This run uses the IHP SG13G2 PDK with a modified .lib file. The gates' delay, capacitance and power values were changed, so the results differ from those of the original IHP SG13G2. The other PDK files (.lef, .gds, wire RC) are unchanged.

`config.mk`:
```
export PLATFORM = ihp-sg13g2
export DESIGN_NAME = light_pattern_gen
export DESIGN_NICKNAME = d
export VERILOG_FILES = /design/src/rtl/light_pattern_gen_pkg.sv /design/src/rtl/light_pattern_gen_lfsr16.sv /design/src/rtl/light_pattern_gen.sv
export SDC_FILE = /design/constraint.sdc
export NUM_CORES = 1
export LEC_CHECK = 0
export BUFFER_PORTS_ARGS = -buffer_cell sg13g2_buf_1
export CORE_ASPECT_RATIO = 0.9
export CORE_MARGIN = 20
export CORE_UTILIZATION = 45
export DETAILED_ROUTE_END_ITERATION = 8
export LIB_FILES = /design/modified/sg13g2_stdcell_typ_1p20V_25C.lib
export PLACE_DENSITY_LB_ADDON = 0.08
export SLEW_MARGIN = 20
export SYNTH_ARGS = -nofsm -noshare
export SYNTH_HDL_FRONTEND = slang
export SYNTH_SLANG_ARGS = --single-unit
```
`constraint.sdc`:
```
create_clock -name clk -period 1.5 [get_ports clk]
set_input_delay 0.075 -clock clk [delete_from_list [all_inputs] [get_ports clk]]
set_output_delay 0.075 -clock clk [all_outputs]
set_load 0.03 [all_outputs]
```
`src/rtl/light_pattern_gen_pkg.sv`:
```
// Shared game definitions for the light pattern generator: FSM encodings,
// LFSR polynomial, default seed and the lit-count ceiling.
package light_pattern_gen_pkg;

   localparam logic [1:0]  ST_FREE      = 2'd0;
   localparam logic [1:0]  ST_BUILD     = 2'd1;
   localparam logic [1:0]  ST_HOLD      = 2'd2;

   localparam logic [15:0] LFSR_MASK    = 16'hB400;
   localparam logic [15:0] DEFAULT_SEED = 16'hACE1;
   localparam int          MAX_LIGHTS   = 4;

   // One step of the 16-bit right-shifting Galois LFSR
   function automatic logic [15:0] lfsr_step(input logic [15:0] cur);
      logic [15:0] nxt;
      nxt = cur >> 1;
      if (cur[0]) begin
         nxt = nxt ^ LFSR_MASK;
      end else begin
         nxt = nxt;
      end
      return nxt;
   endfunction

endpackage

```
`src/rtl/light_pattern_gen_lfsr16.sv`:
```
// Free-running 16-bit Galois LFSR with a parallel load for reseeding.
module lfsr16
   import light_pattern_gen_pkg::*;
#(
   parameter logic [15:0] SEED = DEFAULT_SEED
) (
   input  logic        clk,
   input  logic        reset,
   input  logic        load,
   input  logic [15:0] load_value,
   output logic [15:0] value
);

   logic [15:0] lfsr_r;

   // Advance every cycle; a load takes priority over the shift
   always_ff @(posedge clk) begin
      if (reset) begin
         lfsr_r <= SEED;
      end else if (load) begin
         lfsr_r <= load_value;
      end else begin
         lfsr_r <= lfsr_step(lfsr_r);
      end
   end

   assign value = lfsr_r;

endmodule

```
`src/rtl/light_pattern_gen.sv`:
```
// Builds a random pattern of select+1 distinct lit bits, one per cycle,
// and freezes it for the game FSM until random_enable is raised again.
module light_pattern_gen
   import light_pattern_gen_pkg::*;
#(
   parameter logic [15:0] SEED = DEFAULT_SEED
) (
   input  logic        clk,
   input  logic        reset,
   input  logic        random_enable,
   input  logic        lights_off,
   input  logic [1:0]  select,
   input  logic        seed_load,
   input  logic [15:0] seed_in,
   output logic [15:0] light_pattern,
   output logic        pattern_ready,
   output logic [2:0]  lit_count
);

   logic [1:0]  state_r,   state_nxt_s;
   logic [15:0] pattern_r, pattern_nxt_s;
   logic [2:0]  count_r,   count_nxt_s;
   logic [2:0]  target_r,  target_nxt_s;
   logic        load_s;
   logic [15:0] load_value_s;
   logic [15:0] lfsr_value_s;

   // One-hot of the first clear bit at or above the LFSR index, wrapping 15->0
   function automatic logic [15:0] pick_bit(input logic [15:0] pat,
                                            input logic [15:0] rnd);
      logic [15:0] hit;
      logic [3:0]  pos;
      logic        found;
      hit   = 16'h0000;
      found = 1'b0;
      for (int k = 0; k < 16; k++) begin
         pos = rnd[3:0] + k[3:0];
         if (!found && !pat[pos]) begin
            hit[pos] = 1'b1;
            found    = 1'b1;
         end else begin
            found    = found;
         end
      end
      return hit;
   endfunction

   // Reseeding is only allowed while free-running; zero would lock the LFSR
   always_comb begin
      load_s       = (seed_load && (state_r == ST_FREE));
      load_value_s = seed_in;
      if (seed_in == 16'h0000) begin
         load_value_s = SEED;
      end else begin
         load_value_s = seed_in;
      end
   end

   lfsr16 #(.SEED(SEED)) u_lfsr (
      .clk        (clk),
      .reset      (reset),
      .load       (load_s),
      .load_value (load_value_s),
      .value      (lfsr_value_s)
   );

   // Pattern FSM next-state: free-run, build one bit per cycle, hold
   always_comb begin
      state_nxt_s   = state_r;
      pattern_nxt_s = pattern_r;
      count_nxt_s   = count_r;
      target_nxt_s  = target_r;
      case (state_r)
         ST_FREE: begin
            pattern_nxt_s = 16'h0000;
            count_nxt_s   = 3'd0;
            if (!random_enable) begin
               target_nxt_s = {1'b0, select} + 3'd1;
               state_nxt_s  = ST_BUILD;
            end else begin
               state_nxt_s  = ST_FREE;
            end
         end
         ST_BUILD: begin
            if (random_enable) begin
               state_nxt_s   = ST_FREE;
               pattern_nxt_s = 16'h0000;
               count_nxt_s   = 3'd0;
            end else begin
               pattern_nxt_s = pattern_r | pick_bit(pattern_r, lfsr_value_s);
               count_nxt_s   = count_r + 3'd1;
               if ((count_r + 3'd1) == target_r) begin
                  state_nxt_s = ST_HOLD;
               end else begin
                  state_nxt_s = ST_BUILD;
               end
            end
         end
         ST_HOLD: begin
            if (random_enable) begin
               state_nxt_s   = ST_FREE;
               pattern_nxt_s = 16'h0000;
               count_nxt_s   = 3'd0;
            end else begin
               state_nxt_s   = ST_HOLD;
            end
         end
         default: begin
            state_nxt_s   = ST_FREE;
            pattern_nxt_s = 16'h0000;
            count_nxt_s   = 3'd0;
         end
      endcase
   end

   // State, pattern, count and latched target registers
   always_ff @(posedge clk) begin
      if (reset) begin
         state_r   <= ST_FREE;
         pattern_r <= 16'h0000;
         count_r   <= 3'd0;
         target_r  <= 3'd1;
      end else begin
         state_r   <= state_nxt_s;
         pattern_r <= pattern_nxt_s;
         count_r   <= count_nxt_s;
         target_r  <= target_nxt_s;
      end
   end

   // LEDs show the frozen pattern only when not blanked
   always_comb begin
      if ((state_r == ST_HOLD) && !lights_off) begin
         light_pattern = pattern_r;
      end else begin
         light_pattern = 16'h0000;
      end
   end

   assign pattern_ready = (state_r == ST_HOLD);
   assign lit_count     = count_r;

endmodule

```
`ihp-sg13g2_excerpts/config.mk`:
```
# From ihp-sg13g2/config.mk (excerpt)
# The design's config.mk overrides what is set with ?=.
export DONT_USE_CELLS += \
sg13g2_lgcp_1 \
sg13g2_sighold \
sg13g2_slgcp_1 \
sg13g2_dfrbp_2
export IO_PLACER_V ?= Metal2
export IO_PLACER_H ?= Metal3
export MIN_ROUTING_LAYER    ?= Metal2
export MAX_ROUTING_LAYER    ?= Metal5
```
`ihp-sg13g2_excerpts/tech.lef`:
```
# From ihp-sg13g2/lef/sg13g2_tech.lef (excerpt)
LAYER Metal2
  TYPE ROUTING ;
  DIRECTION VERTICAL ;
  PITCH 0.48 ;
  WIDTH 0.20 ;
END Metal2
LAYER Metal3
  TYPE ROUTING ;
  DIRECTION HORIZONTAL ;
  PITCH 0.42 ;
  WIDTH 0.20 ;
END Metal3
LAYER Metal4
  TYPE ROUTING ;
  DIRECTION VERTICAL ;
  PITCH 0.48 ;
  WIDTH 0.20 ;
END Metal4
LAYER Metal5
  TYPE ROUTING ;
  DIRECTION HORIZONTAL ;
  PITCH 0.42 ;
  WIDTH 0.20 ;
END Metal5
# From ihp-sg13g2/lef/sg13g2_stdcell.lef (excerpt)
SITE CoreSite
  CLASS CORE ;
  SIZE 0.48 BY 3.78 ;
END CoreSite
```
`ihp-sg13g2_excerpts/setRC.tcl`:
```
# From ihp-sg13g2/setRC.tcl (excerpt)
# kohm/um and pF/um, for estimates until the routed wires are extracted.
set_layer_rc -layer Metal2 -resistance 2.53519E-03 -capacitance 1.69121E-04
set_layer_rc -layer Metal3 -resistance 1.54329E-03 -capacitance 1.82832E-04
set_layer_rc -layer Metal4 -resistance 6.31424E-04 -capacitance 1.66454E-04
set_layer_rc -layer Metal5 -resistance 6.84051E-04 -capacitance 8.57431E-05
set_wire_rc -signal -resistance 2.07259E-03 -capacitance 1.73072E-04
set_wire_rc -clock -resistance 2.48603E-03 -capacitance 1.44812E-04
```
`ihp-sg13g2_excerpts/modified/cells.lib`:
```
/* modified .lib (not the original values) */
/* An excerpt, not the whole library; the values are the modified ones that the flow read. It holds,
   for a selection of cell families, the type with the most instances after synthesis of run 1. Some
   cells of the worst setup path after synthesis of run 1 are included. Delay tables are given for
   some arcs of that path, cut to the rows and columns near its slews and loads. Of an arc's
   conditions, only those that set its delay on the path are kept. Further tables are examples, with
   their first few index points only. Other cells, attributes and tables are omitted. */
/* /design/modified/sg13g2_stdcell_typ_1p20V_25C.lib (modified) */
library (sg13g2_stdcell_typ_1p20V_25C) {
  delay_model : table_lookup;
  capacitive_load_unit (1,pf);
  leakage_power_unit : "1pW";
  time_unit : "1ns";
  voltage_unit : "1V";
  nom_voltage : 1.2;
  power_lut_template (POWER_7x7ds1) {
    variable_1 : input_transition_time;
    variable_2 : total_output_net_capacitance;
  }
  lu_table_template (TIMING_DELAY_7x7ds1) {
    variable_1 : input_net_transition;
    variable_2 : total_output_net_capacitance;
  }
  power_lut_template (passive_POWER_7x1ds1) {
    variable_1 : input_transition_time;
  }
  cell (sg13g2_a221oi_1) {
    area : 14.5152;
    cell_leakage_power : 108.921;
    pin (Y) {
      direction : "output";
      function : "!((A1*A2)+(B1*B2)+C1)";
      max_capacitance : 0.3;
      timing () {
        related_pin : "A1";
        timing_sense : negative_unate;
        timing_type : combinational;
        when : "(A2 * B1 * !B2 * !C1)";
        cell_rise (TIMING_DELAY_7x7ds1) {
          index_1 ("0.0186, 0.0966");
          index_2 ("0.001, 0.0234, 0.039");
          values ( \
            "0.0565987, 0.162896, 0.235808", \
            "0.0716226, 0.179034, 0.252128" \
          );
        }
      }
      internal_power () {
        related_pin : "C1";
        rise_power (POWER_7x7ds1) {
          index_1 ("0.0186, 0.0966, 0.174");
          index_2 ("0.001, 0.0234, 0.039");
          values ( \
            "0.004477, 0.00485237, 0.00485362", \
            "0.00430488, 0.00456528, 0.00460683", \
            "0.00446657, 0.00457123, 0.00453534" \
          );
        }
      }
    }
    pin (A1) {
      direction : "input";
      capacitance : 0.00228424;
      rise_capacitance : 0.00226476;
      fall_capacitance : 0.00230372;
    }
    pin (A2) {
      direction : "input";
      capacitance : 0.0023119;
      rise_capacitance : 0.00234909;
      fall_capacitance : 0.00227473;
    }
    pin (B1) {
      direction : "input";
      capacitance : 0.00225189;
      rise_capacitance : 0.00224548;
      fall_capacitance : 0.00225829;
    }
    pin (B2) {
      direction : "input";
      capacitance : 0.00232585;
      rise_capacitance : 0.00237564;
      fall_capacitance : 0.00227607;
    }
    pin (C1) {
      direction : "input";
      capacitance : 0.00219904;
      rise_capacitance : 0.00225869;
      fall_capacitance : 0.00213939;
    }
  }
  cell (sg13g2_and2_1) {
    area : 9.072;
    cell_leakage_power : 132.106;
    pin (X) {
      direction : "output";
      function : "(A*B)";
      max_capacitance : 0.3;
    }
    pin (A) {
      direction : "input";
      capacitance : 0.00172894;
      rise_capacitance : 0.00173017;
      fall_capacitance : 0.0017277;
    }
    pin (B) {
      direction : "input";
      capacitance : 0.00172456;
      rise_capacitance : 0.00176086;
      fall_capacitance : 0.00168826;
    }
  }
  cell (sg13g2_and4_1) {
    area : 14.5152;
    pin (X) {
      direction : "output";
      function : "(A*B*C*D)";
      max_capacitance : 0.3;
      timing () {
        related_pin : "D";
        timing_sense : positive_unate;
        timing_type : combinational;
        cell_fall (TIMING_DELAY_7x7ds1) {
          index_1 ("0.0186, 0.0966");
          index_2 ("0.001, 0.0234");
          values ( \
            "0.0505936, 0.0906309", \
            "0.0773368, 0.117704" \
          );
        }
      }
    }
    pin (A) {
      direction : "input";
      capacitance : 0.00161144;
      rise_capacitance : 0.00160235;
      fall_capacitance : 0.00162054;
    }
    pin (B) {
      direction : "input";
      capacitance : 0.00169714;
      rise_capacitance : 0.00172058;
      fall_capacitance : 0.00167369;
    }
    pin (C) {
      direction : "input";
      capacitance : 0.00169401;
      rise_capacitance : 0.00172378;
      fall_capacitance : 0.00166424;
    }
    pin (D) {
      direction : "input";
      capacitance : 0.00169942;
      rise_capacitance : 0.00173561;
      fall_capacitance : 0.00166323;
    }
  }
  cell (sg13g2_buf_1) {
    area : 7.2576;
    cell_leakage_power : 105.904;
    pin (X) {
      direction : "output";
      function : "A";
      max_capacitance : 0.3;
    }
    pin (A) {
      direction : "input";
      capacitance : 0.00178808;
      rise_capacitance : 0.00181126;
      fall_capacitance : 0.0017649;
    }
  }
  cell (sg13g2_buf_8) {
    area : 23.5872;
    pin (X) {
      direction : "output";
      function : "A";
      max_capacitance : 2.4;
      timing () {
        related_pin : "A";
        timing_sense : positive_unate;
        timing_type : combinational;
        cell_fall (TIMING_DELAY_7x7ds1) {
          index_1 ("0.0186, 0.0966, 0.174");
          index_2 ("0.001, 0.1872");
          values ( \
            "0.051063, 0.104153", \
            "0.0811604, 0.13523", \
            "0.101199, 0.157022" \
          );
        }
      }
    }
    pin (A) {
      direction : "input";
      capacitance : 0.00676697;
      rise_capacitance : 0.00687999;
      fall_capacitance : 0.00665395;
    }
  }
  cell (sg13g2_dfrbpq_1) {
    area : 48.9888;
    cell_leakage_power : 546.252;
    pin (Q) {
      direction : "output";
      function : "IQ";
      max_capacitance : 0.3;
      timing () {
        related_pin : "CLK";
        timing_sense : non_unate;
        timing_type : rising_edge;
        cell_fall (TIMING_DELAY_7x7ds1) {
          index_1 ("0.0186, 0.0966");
          index_2 ("0.001, 0.0234");
          values ( \
            "0.112628, 0.152656", \
            "0.140083, 0.180203" \
          );
        }
      }
    }
    pin (CLK) {
      direction : "input";
      capacitance : 0.00210496;
      rise_capacitance : 0.00225671;
      fall_capacitance : 0.00192791;
      internal_power () {
        rise_power (passive_POWER_7x1ds1) {
          index_1 ("0.0186, 0.0966, 0.174");
          values ( \
            "0.0159074, 0.0153511, 0.0153891" \
          );
        }
      }
    }
    pin (D) {
      direction : "input";
      capacitance : 0.00107891;
      rise_capacitance : 0.00107124;
      fall_capacitance : 0.00108659;
    }
    pin (RESET_B) {
      direction : "input";
      capacitance : 0.00386586;
      rise_capacitance : 0.00387341;
      fall_capacitance : 0.00385957;
    }
    ff (IQ,IQN) {
      clear : "RESET_B'";
      clocked_on : "CLK";
      next_state : "D";
    }
  }
  cell (sg13g2_inv_1) {
    area : 5.4432;
    cell_leakage_power : 45.9923;
    pin (Y) {
      direction : "output";
      function : "!(A)";
      max_capacitance : 0.3;
      timing () {
        related_pin : "A";
        timing_sense : negative_unate;
        timing_type : combinational;
        cell_rise (TIMING_DELAY_7x7ds1) {
          index_1 ("0.0186, 0.0966, 0.174");
          index_2 ("0.001, 0.0234");
          values ( \
            "0.0102824, 0.0424484", \
            "0.0199167, 0.0636895", \
            "0.0247296, 0.080515" \
          );
        }
      }
    }
    pin (A) {
      direction : "input";
      capacitance : 0.00197854;
      rise_capacitance : 0.00201425;
      fall_capacitance : 0.00194284;
    }
  }
  cell (sg13g2_mux2_1) {
    area : 18.144;
    cell_leakage_power : 197.071;
    pin (X) {
      direction : "output";
      function : "(!S*A0)+(S*A1)";
      max_capacitance : 0.3;
    }
    pin (A0) {
      direction : "input";
      capacitance : 0.00208541;
      rise_capacitance : 0.00211726;
      fall_capacitance : 0.00205356;
    }
    pin (A1) {
      direction : "input";
      capacitance : 0.00216346;
      rise_capacitance : 0.00219518;
      fall_capacitance : 0.00213174;
    }
    pin (S) {
      direction : "input";
      capacitance : 0.00378773;
      rise_capacitance : 0.00382244;
      fall_capacitance : 0.00375302;
    }
  }
  cell (sg13g2_mux4_1) {
    area : 38.1024;
    pin (X) {
      direction : "output";
      function : "(A0*(!S0*!S1))+(A1*(S0*!S1))+(A2*(!S0*S1))+(A3*(S0*S1))";
      max_capacitance : 0.3;
      timing () {
        related_pin : "A0";
        timing_sense : positive_unate;
        timing_type : combinational;
        cell_rise (TIMING_DELAY_7x7ds1) {
          index_1 ("0.0186, 0.0966");
          index_2 ("0.001, 0.0234");
          values ( \
            "0.0811209, 0.128133", \
            "0.100563, 0.147655" \
          );
        }
      }
    }
    pin (A0) {
      direction : "input";
      capacitance : 0.0020868;
      rise_capacitance : 0.00211941;
      fall_capacitance : 0.00205419;
    }
    pin (A1) {
      direction : "input";
      capacitance : 0.00206981;
      rise_capacitance : 0.00210041;
      fall_capacitance : 0.00203921;
    }
    pin (A2) {
      direction : "input";
      capacitance : 0.00208579;
      rise_capacitance : 0.0021171;
      fall_capacitance : 0.00205448;
    }
    pin (A3) {
      direction : "input";
      capacitance : 0.00213211;
      rise_capacitance : 0.00216254;
      fall_capacitance : 0.00210166;
    }
    pin (S0) {
      direction : "input";
      capacitance : 0.00618659;
      rise_capacitance : 0.007373;
      fall_capacitance : 0.00500017;
    }
    pin (S1) {
      direction : "input";
      capacitance : 0.00376354;
      rise_capacitance : 0.00380498;
      fall_capacitance : 0.0037221;
    }
  }
  cell (sg13g2_nand2_1) {
    area : 7.2576;
    cell_leakage_power : 69.8712;
    pin (Y) {
      direction : "output";
      function : "!(A*B)";
      max_capacitance : 0.3;
      internal_power () {
        related_pin : "B";
        rise_power (POWER_7x7ds1) {
          index_1 ("0.0186, 0.0966");
          index_2 ("0.001, 0.0234, 0.039");
          values ( \
            "0.00333758, 0.00359002, 0.00354779", \
            "0.00307656, 0.0033571, 0.003366" \
          );
        }
      }
    }
    pin (A) {
      direction : "input";
      capacitance : 0.00204901;
      rise_capacitance : 0.00207862;
      fall_capacitance : 0.0020194;
    }
    pin (B) {
      direction : "input";
      capacitance : 0.00211447;
      rise_capacitance : 0.00219818;
      fall_capacitance : 0.00203074;
    }
  }
  cell (sg13g2_nand2b_1) {
    area : 9.072;
    pin (Y) {
      direction : "output";
      function : "!(!A_N*B)";
      max_capacitance : 0.3;
      timing () {
        related_pin : "A_N";
        timing_sense : positive_unate;
        timing_type : combinational;
        cell_fall (TIMING_DELAY_7x7ds1) {
          index_1 ("0.0186, 0.0966");
          index_2 ("0.001, 0.0234");
          values ( \
            "0.0582648, 0.147578", \
            "0.088218, 0.178083" \
          );
        }
      }
    }
    pin (A_N) {
      direction : "input";
      capacitance : 0.00159195;
      rise_capacitance : 0.00161319;
      fall_capacitance : 0.0015707;
    }
    pin (B) {
      direction : "input";
      capacitance : 0.00214801;
      rise_capacitance : 0.00223203;
      fall_capacitance : 0.002064;
    }
  }
  cell (sg13g2_nor2_1) {
    area : 7.2576;
    cell_leakage_power : 68.8265;
    pin (Y) {
      direction : "output";
      function : "!(A+B)";
      max_capacitance : 0.3;
      timing () {
        related_pin : "A";
        timing_sense : negative_unate;
        timing_type : combinational;
        cell_rise (TIMING_DELAY_7x7ds1) {
          index_1 ("0.0186, 0.0966");
          index_2 ("0.001, 0.0234, 0.039");
          values ( \
            "0.0276856, 0.114125, 0.173379", \
            "0.043303, 0.134666, 0.19412" \
          );
        }
      }
    }
    pin (A) {
      direction : "input";
      capacitance : 0.0031319;
      rise_capacitance : 0.00310255;
      fall_capacitance : 0.00316126;
    }
    pin (B) {
      direction : "input";
      capacitance : 0.00300663;
      rise_capacitance : 0.00308255;
      fall_capacitance : 0.0029307;
    }
  }
  cell (sg13g2_o21ai_1) {
    area : 9.072;
    cell_leakage_power : 163.366;
    pin (Y) {
      direction : "output";
      function : "!((A1+A2)*B1)";
      max_capacitance : 0.3;
      timing () {
        related_pin : "A1";
        timing_sense : negative_unate;
        timing_type : combinational;
        cell_rise (TIMING_DELAY_7x7ds1) {
          index_1 ("0.0186, 0.0966");
          index_2 ("0.001, 0.0234");
          values ( \
            "0.0387681, 0.129704", \
            "0.055302, 0.148499" \
          );
        }
      }
    }
    pin (A1) {
      direction : "input";
      capacitance : 0.00249495;
      rise_capacitance : 0.00256349;
      fall_capacitance : 0.0024264;
    }
    pin (A2) {
      direction : "input";
      capacitance : 0.00247204;
      rise_capacitance : 0.00261038;
      fall_capacitance : 0.00233371;
    }
    pin (B1) {
      direction : "input";
      capacitance : 0.00237513;
      rise_capacitance : 0.00244172;
      fall_capacitance : 0.00230853;
    }
  }
  cell (sg13g2_or2_1) {
    area : 9.072;
    cell_leakage_power : 86.1713;
    pin (X) {
      direction : "output";
      function : "(A+B)";
      max_capacitance : 0.3;
    }
    pin (A) {
      direction : "input";
      capacitance : 0.00199969;
      rise_capacitance : 0.00199203;
      fall_capacitance : 0.00200733;
    }
    pin (B) {
      direction : "input";
      capacitance : 0.00186067;
      rise_capacitance : 0.00190266;
      fall_capacitance : 0.00181867;
    }
  }
  cell (sg13g2_or4_1) {
    area : 14.5152;
    pin (X) {
      direction : "output";
      function : "(A+B+C+D)";
      max_capacitance : 0.3;
      timing () {
        related_pin : "B";
        timing_sense : positive_unate;
        timing_type : combinational;
        cell_fall (TIMING_DELAY_7x7ds1) {
          index_1 ("0.0186, 0.0966");
          index_2 ("0.001, 0.0234");
          values ( \
            "0.13418, 0.198511", \
            "0.15381, 0.218256" \
          );
        }
      }
    }
    pin (A) {
      direction : "input";
      capacitance : 0.00209616;
      rise_capacitance : 0.00210683;
      fall_capacitance : 0.00208549;
    }
    pin (B) {
      direction : "input";
      capacitance : 0.00202269;
      rise_capacitance : 0.00205112;
      fall_capacitance : 0.00199427;
    }
    pin (C) {
      direction : "input";
      capacitance : 0.00199616;
      rise_capacitance : 0.00203745;
      fall_capacitance : 0.00195487;
    }
    pin (D) {
      direction : "input";
      capacitance : 0.00192965;
      rise_capacitance : 0.00201412;
      fall_capacitance : 0.00184519;
    }
  }
  cell (sg13g2_tiehi) {
    area : 7.2576;
    cell_leakage_power : 38.3236;
    pin (L_HI) {
      direction : "output";
      function : "1";
    }
  }
  cell (sg13g2_xnor2_1) {
    area : 14.5152;
    cell_leakage_power : 237.616;
    pin (Y) {
      direction : "output";
      function : "!(A^B)";
      max_capacitance : 0.3;
      timing () {
        related_pin : "A";
        timing_sense : non_unate;
        timing_type : combinational;
        cell_rise (TIMING_DELAY_7x7ds1) {
          index_1 ("0.0186, 0.0966, 0.174");
          index_2 ("0.001, 0.0234, 0.039");
          values ( \
            "0.0375333, 0.128626, 0.190679", \
            "0.0565371, 0.150822, 0.213127", \
            "0.0683426, 0.169993, 0.232836" \
          );
        }
      }
    }
    pin (A) {
      direction : "input";
      capacitance : 0.00460987;
      rise_capacitance : 0.00463708;
      fall_capacitance : 0.00458265;
    }
    pin (B) {
      direction : "input";
      capacitance : 0.00417241;
      rise_capacitance : 0.00418988;
      fall_capacitance : 0.00415495;
    }
  }
}
```
# results with the modified .lib
# [Cells and area after synthesis of run 1, for the excerpt's cell types]
[synth_cell_usage] cell="nand2_1" count=121 total_area_um2=878.2
[synth_cell_usage] cell="nor2_1" count=94 total_area_um2=682.2
[synth_cell_usage] cell="o21ai_1" count=82 total_area_um2=743.9
[synth_cell_usage] cell="buf_1" count=72 total_area_um2=522.5
[synth_cell_usage] cell="a221oi_1" count=69 total_area_um2=1001.5
[synth_cell_usage] cell="nand2b_1" count=42 total_area_um2=381.0
[synth_cell_usage] cell="dfrbpq_1" count=40 total_area_um2=1959.6
[synth_cell_usage] cell="mux2_1" count=37 total_area_um2=671.3
[synth_cell_usage] cell="and2_1" count=37 total_area_um2=335.7
[synth_cell_usage] cell="mux4_1" count=16 total_area_um2=609.6
[synth_cell_usage] cell="inv_1" count=12 total_area_um2=65.3
[synth_cell_usage] cell="and4_1" count=11 total_area_um2=159.7
[synth_cell_usage] cell="or2_1" count=11 total_area_um2=99.8
[synth_cell_usage] cell="buf_8" count=7 total_area_um2=165.1
[synth_cell_usage] cell="xnor2_1" count=7 total_area_um2=101.6
[synth_cell_usage] cell="or4_1" count=5 total_area_um2=72.6
[synth_cell_usage] cell="tiehi" count=1 total_area_um2=7.3
[synth_cell_usage] cell="other types (20)" count=302 total_area_um2=3288.1
[synth_cell_usage] cell="all cells" count=966 total_area_um2=11745.0

# [Cell delays on the worst setup path before layout of run 1]
# Ideal clock, no wire load.
[synth_launch] path_type="flip-flop to flip-flop" launch_clock_arrival_ns=0.0000
[synth_arcs] cell="dfrbpq_1" pins="CLK->Q" edge_in_out="rise->fall" input_slew_ns=0.0000 fanout=1 load_cap_pF=0.0066 cell_delay_ns=0.1162 out_arrival_ns=0.1162
[synth_arcs] cell="buf_8" pins="A->X" edge_in_out="fall->fall" input_slew_ns=0.0224 fanout=4 load_cap_pF=0.0225 cell_delay_ns=0.0587 out_arrival_ns=0.1748
[synth_arcs] cell="buf_16" pins="A->X" edge_in_out="fall->fall" input_slew_ns=0.0196 fanout=10 load_cap_pF=0.0426 cell_delay_ns=0.0575 out_arrival_ns=0.2323
[synth_arcs] cell="mux2_1" pins="S->X" edge_in_out="fall->rise" input_slew_ns=0.0194 fanout=1 load_cap_pF=0.0030 cell_delay_ns=0.0721 out_arrival_ns=0.3045
[synth_arcs] cell="buf_4" pins="A->X" edge_in_out="rise->rise" input_slew_ns=0.0195 fanout=7 load_cap_pF=0.0181 cell_delay_ns=0.0691 out_arrival_ns=0.3736
[synth_arcs] cell="mux4_1" pins="A0->X" edge_in_out="rise->rise" input_slew_ns=0.0287 fanout=1 load_cap_pF=0.0021 cell_delay_ns=0.0860 out_arrival_ns=0.4595
[synth_arcs] cell="buf_2" pins="A->X" edge_in_out="rise->rise" input_slew_ns=0.0189 fanout=7 load_cap_pF=0.0163 cell_delay_ns=0.0644 out_arrival_ns=0.5240
[synth_arcs] cell="and2_1" pins="B->X" edge_in_out="rise->rise" input_slew_ns=0.0361 fanout=1 load_cap_pF=0.0024 cell_delay_ns=0.0551 out_arrival_ns=0.5790
[synth_arcs] cell="a22oi_1" pins="A2->Y" edge_in_out="rise->fall" input_slew_ns=0.0177 fanout=1 load_cap_pF=0.0020 cell_delay_ns=0.0278 out_arrival_ns=0.6068
[synth_arcs] cell="buf_2" pins="A->X" edge_in_out="fall->fall" input_slew_ns=0.0237 fanout=4 load_cap_pF=0.0081 cell_delay_ns=0.0591 out_arrival_ns=0.6659
[synth_arcs] cell="nand2b_1" pins="A_N->Y" edge_in_out="fall->fall" input_slew_ns=0.0212 fanout=1 load_cap_pF=0.0020 cell_delay_ns=0.0634 out_arrival_ns=0.7293
[synth_arcs] cell="buf_2" pins="A->X" edge_in_out="fall->fall" input_slew_ns=0.0292 fanout=5 load_cap_pF=0.0225 cell_delay_ns=0.0769 out_arrival_ns=0.8062
[synth_arcs] cell="or4_1" pins="B->X" edge_in_out="fall->fall" input_slew_ns=0.0382 fanout=1 load_cap_pF=0.0028 cell_delay_ns=0.1443 out_arrival_ns=0.9505
[synth_arcs] cell="buf_4" pins="A->X" edge_in_out="fall->fall" input_slew_ns=0.0307 fanout=10 load_cap_pF=0.0269 cell_delay_ns=0.0699 out_arrival_ns=1.0204
[synth_arcs] cell="or4_1" pins="B->X" edge_in_out="fall->fall" input_slew_ns=0.0288 fanout=1 load_cap_pF=0.0017 cell_delay_ns=0.1387 out_arrival_ns=1.1590
[synth_arcs] cell="and4_1" pins="D->X" edge_in_out="fall->fall" input_slew_ns=0.0280 fanout=1 load_cap_pF=0.0023 cell_delay_ns=0.0562 out_arrival_ns=1.2152
[synth_arcs] cell="a221oi_1" pins="A1->Y" edge_in_out="fall->rise" input_slew_ns=0.0151 fanout=1 load_cap_pF=0.0011 cell_delay_ns=0.0563 out_arrival_ns=1.2715
[synth_capture] t_arrival_ns=1.2715 required_ns=1.4095 slack_ns=0.1381

# results with the modified .lib
==> results of run 1 <==
-- metrics by stage --
stage	hold WS (ps)	std cells	total power, mW	util (%)
2_1_floorplan	141	1005	2.89	-
3_3_place_gp	184	1115	3.14	50.0
3_5_place_dp	188	1115	3.14	50.0
4_1_cts	67.3	1131	3.83	51.1
5_1_grt	71.6	1139	3.99	51.7
6_report	78.3	1139	3.86	51.7
-- layout make-up --
class	count	area, um2
Fill cell	1597	12100
Multi-Input combinational cell	780	8420
Tie cell	40	290
Timing Repair Buffer	258	1990
Inverter	12	67.1
Clock buffer	9	212
Sequential cell	40	1970
-- sequential cells by signal (all words and copies together), names as in the netlist --
name	flops
lit_count	3
pattern_r	16
state_r	2
target_r	3
u_lfsr.value	16
-- worst min-delay path: cells and delay by family --
family / cells / cell delay, ps
compound gates: 1 / 20
buf+inv: 1 / 50
simple gates: 1 / 30
-- logic make-up after synthesis --
family,Yosys count,share of synthesized area (%)
AOI/OAI and AO/OA,265,24.8
DFF,40,16.7
other,1,0.0618
and+or+nand+nor,453,34.4
buffers and inverters,145,12.0
muxes,54,11.1
xor gates and xnor gates,8,0.989
-- metal layers --
layer	up-vias	global-route usage, %	share of wire (%)
Metal1	3851	-	-
Metal2	4013	29.9	39
Metal3	714	22.4	47
Metal4	82	1.18	11
Metal5	-	0.595	2.5
-- worst min-delay path by stage --
stage	to	slack, ps	cells past startpoint
detailed placement	u_lfsr.value[4]	190	2
floorplan	u_lfsr.value[14]	140	2
CTS	u_lfsr.value[1]	70	3
finish	u_lfsr.value[1]	80	3
global route	u_lfsr.value[8]	70	3
global placement	u_lfsr.value[4]	180	2
-- timing repair --
item	CTS	global route
hold buffers	0	0
pin swaps	2	6
gates resized for setup	3	31
setup buffers	7	8
endpoints found under the setup margin	10	16
hold endpoints to repair	0	0
-- power groups by stage --
| stage | logic (mW) | registers, mW | clock network (mW) |
|---|---|---|---|
| finish | 1.04 | 2.16 | 0.667 |
| global route | 1.10 | 2.16 | 0.723 |
| CTS | 0.983 | 2.16 | 0.688 |
| detailed placement | 0.970 | 2.17 | 0 |
| global placement | 0.971 | 2.17 | 0 |
| floorplan | 0.729 | 2.16 | 0 |
-- placed cells by master (no fill, tap or decap), types with 7 or more instances in the layout --
cell type and count:
dfrbpq_1 34, o21ai_1 82, a21o_1 19, nor2b_1 11
nand3_1 22, mux2_1 36, a21oi_1 57, tiehi 40
nand4_1 14, or2_1 11, nor3_1 26, a22oi_1 38
a221oi_1 69, buf_1 211, xnor2_1 7, nor4_1 19
nand2b_1 41, inv_1 11, nand3b_1 12, buf_8 10
nand2_1 121, and4_1 11, and3_1 12, nor2_1 91
and2_1 36, buf_2 42, mux4_1 16
==> results.yml, run 1 <==
clocking:
  cts_root_buf: "buf_8"
  h-tree-depth: 3
  cts_tree: "built"
  cts.sinks: 40
  cts-buffers-inserted: 9
  path_clk_slew_ps: 20
  clkLatencyLatePin_ps: 130
  clockBufferDepth: 2
routing:
  wl_per_cell_um: 36.3
  drtIter0Drc: 1042
  drtAntennaViolNets: 0
  dr_total_vias: 8660
  wl_mm: 41.3
  drt-metal2-wl_mm: 16.3
  wl_metal4_mm: 4.70
  dr_wl_metal3_mm: 19.3
  via_per_inst: 7.60
  drcViolationCount: 0
  drt_pass1_iterations: 5
min_path:
  hp-start: "seed_in[1]"
  worst_hold_path_type: "input pin to flip-flop"
yosys:
  yosys_warnings: 1
  ys_seq_area_share_pct: 16.7
  synth_area_leaders: "dfrbpq_1 17%, a221oi_1 8.5%, nand2_1 7.5%"
  synth_most_common_cell: "nand2_1"
  ys_ff_latch: 40
  synth_top_area_share_pct: 16.7
  synth_flop_cell: "dfrbpq_1"
  avgSynthCellArea_um2: 12.2
  synthCells: 966
  synth_top_area_cell: "dfrbpq_1"
  synthTopCellsByCount: "121 x nand2_1, 94 x nor2_1, 82 x o21ai_1"
  synth_cell_types: 37
  syn_area_mm2: 0.0117
placement:
  port_buffers: 42
  hpwlAfterDp_mm: 33.9
  gp_congestion: 0.654
  place_ws_ps: -21.7
  dpl_cell_area_mm2: 0.0125
sta:
  fmax_mhz: 679
  worst_slew_pin_slew_ps: 337
  fin_ws_ps: 26.4
  maxSlewViolCount: 0
  max_slew_margin_pct: 86.5
  skew_ps: 3.33
  drv_fanout: 0
  setup-tns-final_ps: 0
  post-route-period-util_pct: 98.2
  setup_violations: 0
  final-hold-violation-count: 0
  post-route-min-period_ps: 1470
worst_setup_path:
  crit_fanout: 7
  cp_slowest_stage_delay_ps: 180
  setup.worst_path.start_class: "flip-flop"
  cp_slowest_cell: "dfrbpq_1"
  crit_type: "flip-flop to flip-flop"
  r2r-end: "pattern_r[7]"
  arrival_ps: 1510
  cp_num_buf_inv: 3
  cp.depth: 12
  crit_chain: "buf_1 -> mux2_1 -> mux4_1 -> and2_1 -> a22oi_1 -> nand2b_2 -> buf_1 -> nor2_2 -> nand3b_1 -> buf_1 -> and4_1 -> a221oi_1"
  path_common_cell: "buf_1"
  cp-startpoint: "pattern_r[14]"
  endpoint_kind: "flip-flop"
  rrSetupSlack_ps: 30
  reg2reg_depth: 12
  crit_family: "simple AND/OR/NAND/NOR gates"
  required_ps: 1530
  reg2reg_from: "pattern_r[14]"
  cp-endpoint: "pattern_r[7]"
power:
  netSwitchingFraction_pct: 21.5
  pwr-share-clk_pct: 17.3
  vdd.ir_drop.worst_v: 0.00521
  combPwrFrac_pct: 26.9
  power.leakage_nw: 559
  p_int_mw: 3.03
  p_switching_uw: 830
  seq_power_share_pct: 55.9
  power.density_mw_per_mm2: 298
global_route:
  grt_max_degree: 9
  grt_pass1_vias: 8262
  grt_first_pass_wirelength_mm: 60.6
  antenna_found_initial: 0
  grt_overflow: 0
  grtUsageTotal_pct: 13.3
floorplanning:
  start_util_pct: 46.9
  rows: 39
  io_pins: 43
  die_h_um: 193
  die_area_mm2: 0.0406
  taps: 0
  die_x_um: 210
  fp.coreArea_mm2: 0.0250
job:
  max_cap_violations: 0
layout:
  drive_above_1_share_pct: 7.20
  area_delta_synth_final_pct: 10.3
  finalNetCount: 1164
  diodes: 0
  finalInstanceArea_mm2: 0.0130
run_status:
  outcome: "finished clean"
(Power assumes the default switching activity.)
==> run 2: changes to the inputs <==
==> constraint.sdc (replaced) <==
create_clock -name clk -period 1.3 [get_ports clk]
set_input_delay 0.065 -clock clk [delete_from_list [all_inputs] [get_ports clk]]
set_output_delay 0.065 -clock clk [all_outputs]
set_load 0.03 [all_outputs]
# results with the modified .lib
==> run 2 against run 1 <==
Net effect:
- the flow now finishes with violations (negative setup slack)
- via count grew 10%
- non-clock buffer count grew 214
- worst hold slack lost 5.5 ps
- cell count grew 19%
- die area is the same
- setup slack lost 160 ps
- sequential cell count is the same
- combinational power grew 35%
- register-to-register slack lost 160 ps
- largest power group unchanged
==> results.yml, run 2 (synthesized netlist as in run 1, its figures left out) <==
clocking:
  clkLatencyLatePin_ps: 130
  ctsHoldBuffers: 0
  h-tree-depth: 3
  cts_root_buf: "buf_8"
  cts_tree: "built"
  cts.sinks: 40
  cts-buffers-inserted: 9
  clockBufferDepth: 2
  path_clk_slew_ps: 20
layout:
  drive_above_1_share_pct: 12.9
  seq_area_mm2: 0.00197
  finalInstanceArea_mm2: 0.0151
  diodes: 0
  final_cells: 1360
  final_cell_mix: "364 x buf_1, 112 x nand2_1, 92 x buf_2"
  final_common_cell: "buf_1"
  num-fill-cells: 1485
  multi_input_comb_area_mm2: 0.00855
  finalNetCount: 1378
  area_delta_synth_final_pct: 28.3
global_route:
  grt_overflow: 0
  grt_max_degree: 9
  grtUsageTotal_pct: 14.2
  grt_pass1_vias: 8804
  antenna_found_initial: 0
  grt_first_pass_wirelength_mm: 64.8
routing:
  drcViolationCount: 0
  via_per_inst: 7.02
  drt_pass1_iterations: 5
  dr_total_vias: 9553
  drtAntennaViolNets: 0
  drtIter0Drc: 1133
  wl_mm: 44.5
  wl_per_cell_um: 32.7
floorplanning:
  die_h_um: 193
  fp.coreArea_mm2: 0.0250
  die_x_um: 210
  rows: 39
  start_util_pct: 46.9
  die_area_mm2: 0.0406
  taps: 0
  io_pins: 43
worst_setup_path:
  cp_slowest_stage_delay_ps: 150
  crit_type: "flip-flop to flip-flop"
  cp.depth: 16
  crit_family: "buffers and inverters"
  rrSetupSlack_ps: -140
  arrival_ps: 1470
  endpoint_kind: "flip-flop"
  reg2reg_from: "u_lfsr.value[1]"
  cp-startpoint: "u_lfsr.value[1]"
  cp_num_buf_inv: 7
  reg2reg_depth: 16
  crit_fanout: 8
  cp_slowest_cell: "dfrbpq_2"
  required_ps: 1330
  cp-endpoint: "pattern_r[5]"
  setup.worst_path.start_class: "flip-flop"
  crit_chain: "buf_8 -> and2_1 -> buf_8 -> a221oi_1 -> o21ai_1 -> buf_1 -> buf_1 -> buf_1 -> o21ai_1 -> buf_2 -> buf_2 -> a21oi_1 -> o21ai_1 -> nand2_1 -> nor4_2 -> a221oi_1"
  r2r-end: "pattern_r[5]"
power:
  vdd.ir_drop.worst_v: 0.00824
  power.leakage_nw: 506
  seq_power_share_pct: 52.7
  pwr-share-clk_pct: 17.5
  p_switching_mw: 1.04
  p_total_mw: 4.73
  combPwrFrac_pct: 29.7
  p_int_mw: 3.69
  netSwitchingFraction_pct: 22.0
  power.density_mw_per_mm2: 314
job:
  max_cap_violations: 0
run_status:
  outcome: "complete, but fails checks"
  failed_checks: "negative setup slack"
sta:
  post-route-period-util_pct: 111
  skew_ps: 2.51
  setup_violations: 16
  rsz0062_at_grt: "true"
  fin_ws_ps: -138
  drv_fanout: 0
  worst_slew_pin_slew_ps: 218
  fmax_mhz: 696
  hold_ws_ps: 72.8
  maxSlewViolCount: 0
  post-route-min-period_ps: 1440
  max_slew_margin_pct: 91.3
  final-hold-violation-count: 0
placement:
  port_buffers: 42
  gp_congestion: 0.655
  dpl_cell_area_mm2: 0.0140
  place_inst: 1302
  hpwlAfterDp_mm: 36.7
min_path:
  worst_hold_path_type: "input pin to flip-flop"
## run 2: worst min-delay path by stage
| stage | from | to | slack (ps) | depth (start not counted) |
|---|---|---|---|---|
| 6_report | seed_in[1] | u_lfsr.value[1] | 70 | 3 |
| 4_1_cts | seed_in[4] | u_lfsr.value[4] | 60 | 3 |
| 2_1_floorplan | seed_in[2] | u_lfsr.value[2] | 130 | 2 |
| 5_1_grt | seed_in[9] | u_lfsr.value[9] | 70 | 3 |
| 3_5_place_dp | u_lfsr.value[4] | u_lfsr.value[3] | 190 | 2 |
| 3_3_place_gp | u_lfsr.value[10] | u_lfsr.value[9] | 180 | 2 |
## run 2: per-layer routing
metal / global-route usage [%] / wire length (um)
Metal2: 32.8 / 18100
Metal3: 22.8 / 19800
Metal4: 1.63 / 5380
Metal5: 1.00 / 1210
## run 2: per-stage QoR
step                      TNS [ps]  utilization (%)  setup WS, ps
after global routing         -2780             60.1          -197
after detailed placement     -2610             55.8          -225
after CTS                    -1030             58.3         -82.5
after global placement       -1850             55.7          -184
final                        -1760             60.1          -138
after floorplan              -68.4                -         -46.1
## run 2: final cells by class
class | instances | share of cell area, %
tie cells | 40 | 1.93
multi-input cells | 780 | 56.8
clock buffers | 16 | 1.75
inverters | 12 | 0.434
flip-flops and latches | 40 | 13.0
repair buffers | 472 | 26.1
## run 2: power by group through the flow
stage	Sequential (mW)	Combinational, mW	Clock (mW)
6_report	2.49	1.40	0.829
5_1_grt	2.49	1.49	0.897
4_1_cts	2.49	1.30	0.848
3_5_place_dp	2.50	1.25	0
3_3_place_gp	2.50	1.24	0
2_1_floorplan	2.49	0.842	0
## run 2: what timing repair did
action / 4_1_cts / 5_1_grt
pin swaps: 16 / 33
gates resized for setup: 53 / 49
setup buffers: 17 / 28
setup endpoints to repair: 16 / 16
## run 2: worst min-delay path, stage by stage
cell and delay [ps]:
buf_1 50, nand2_1 30, a21oi_1 30
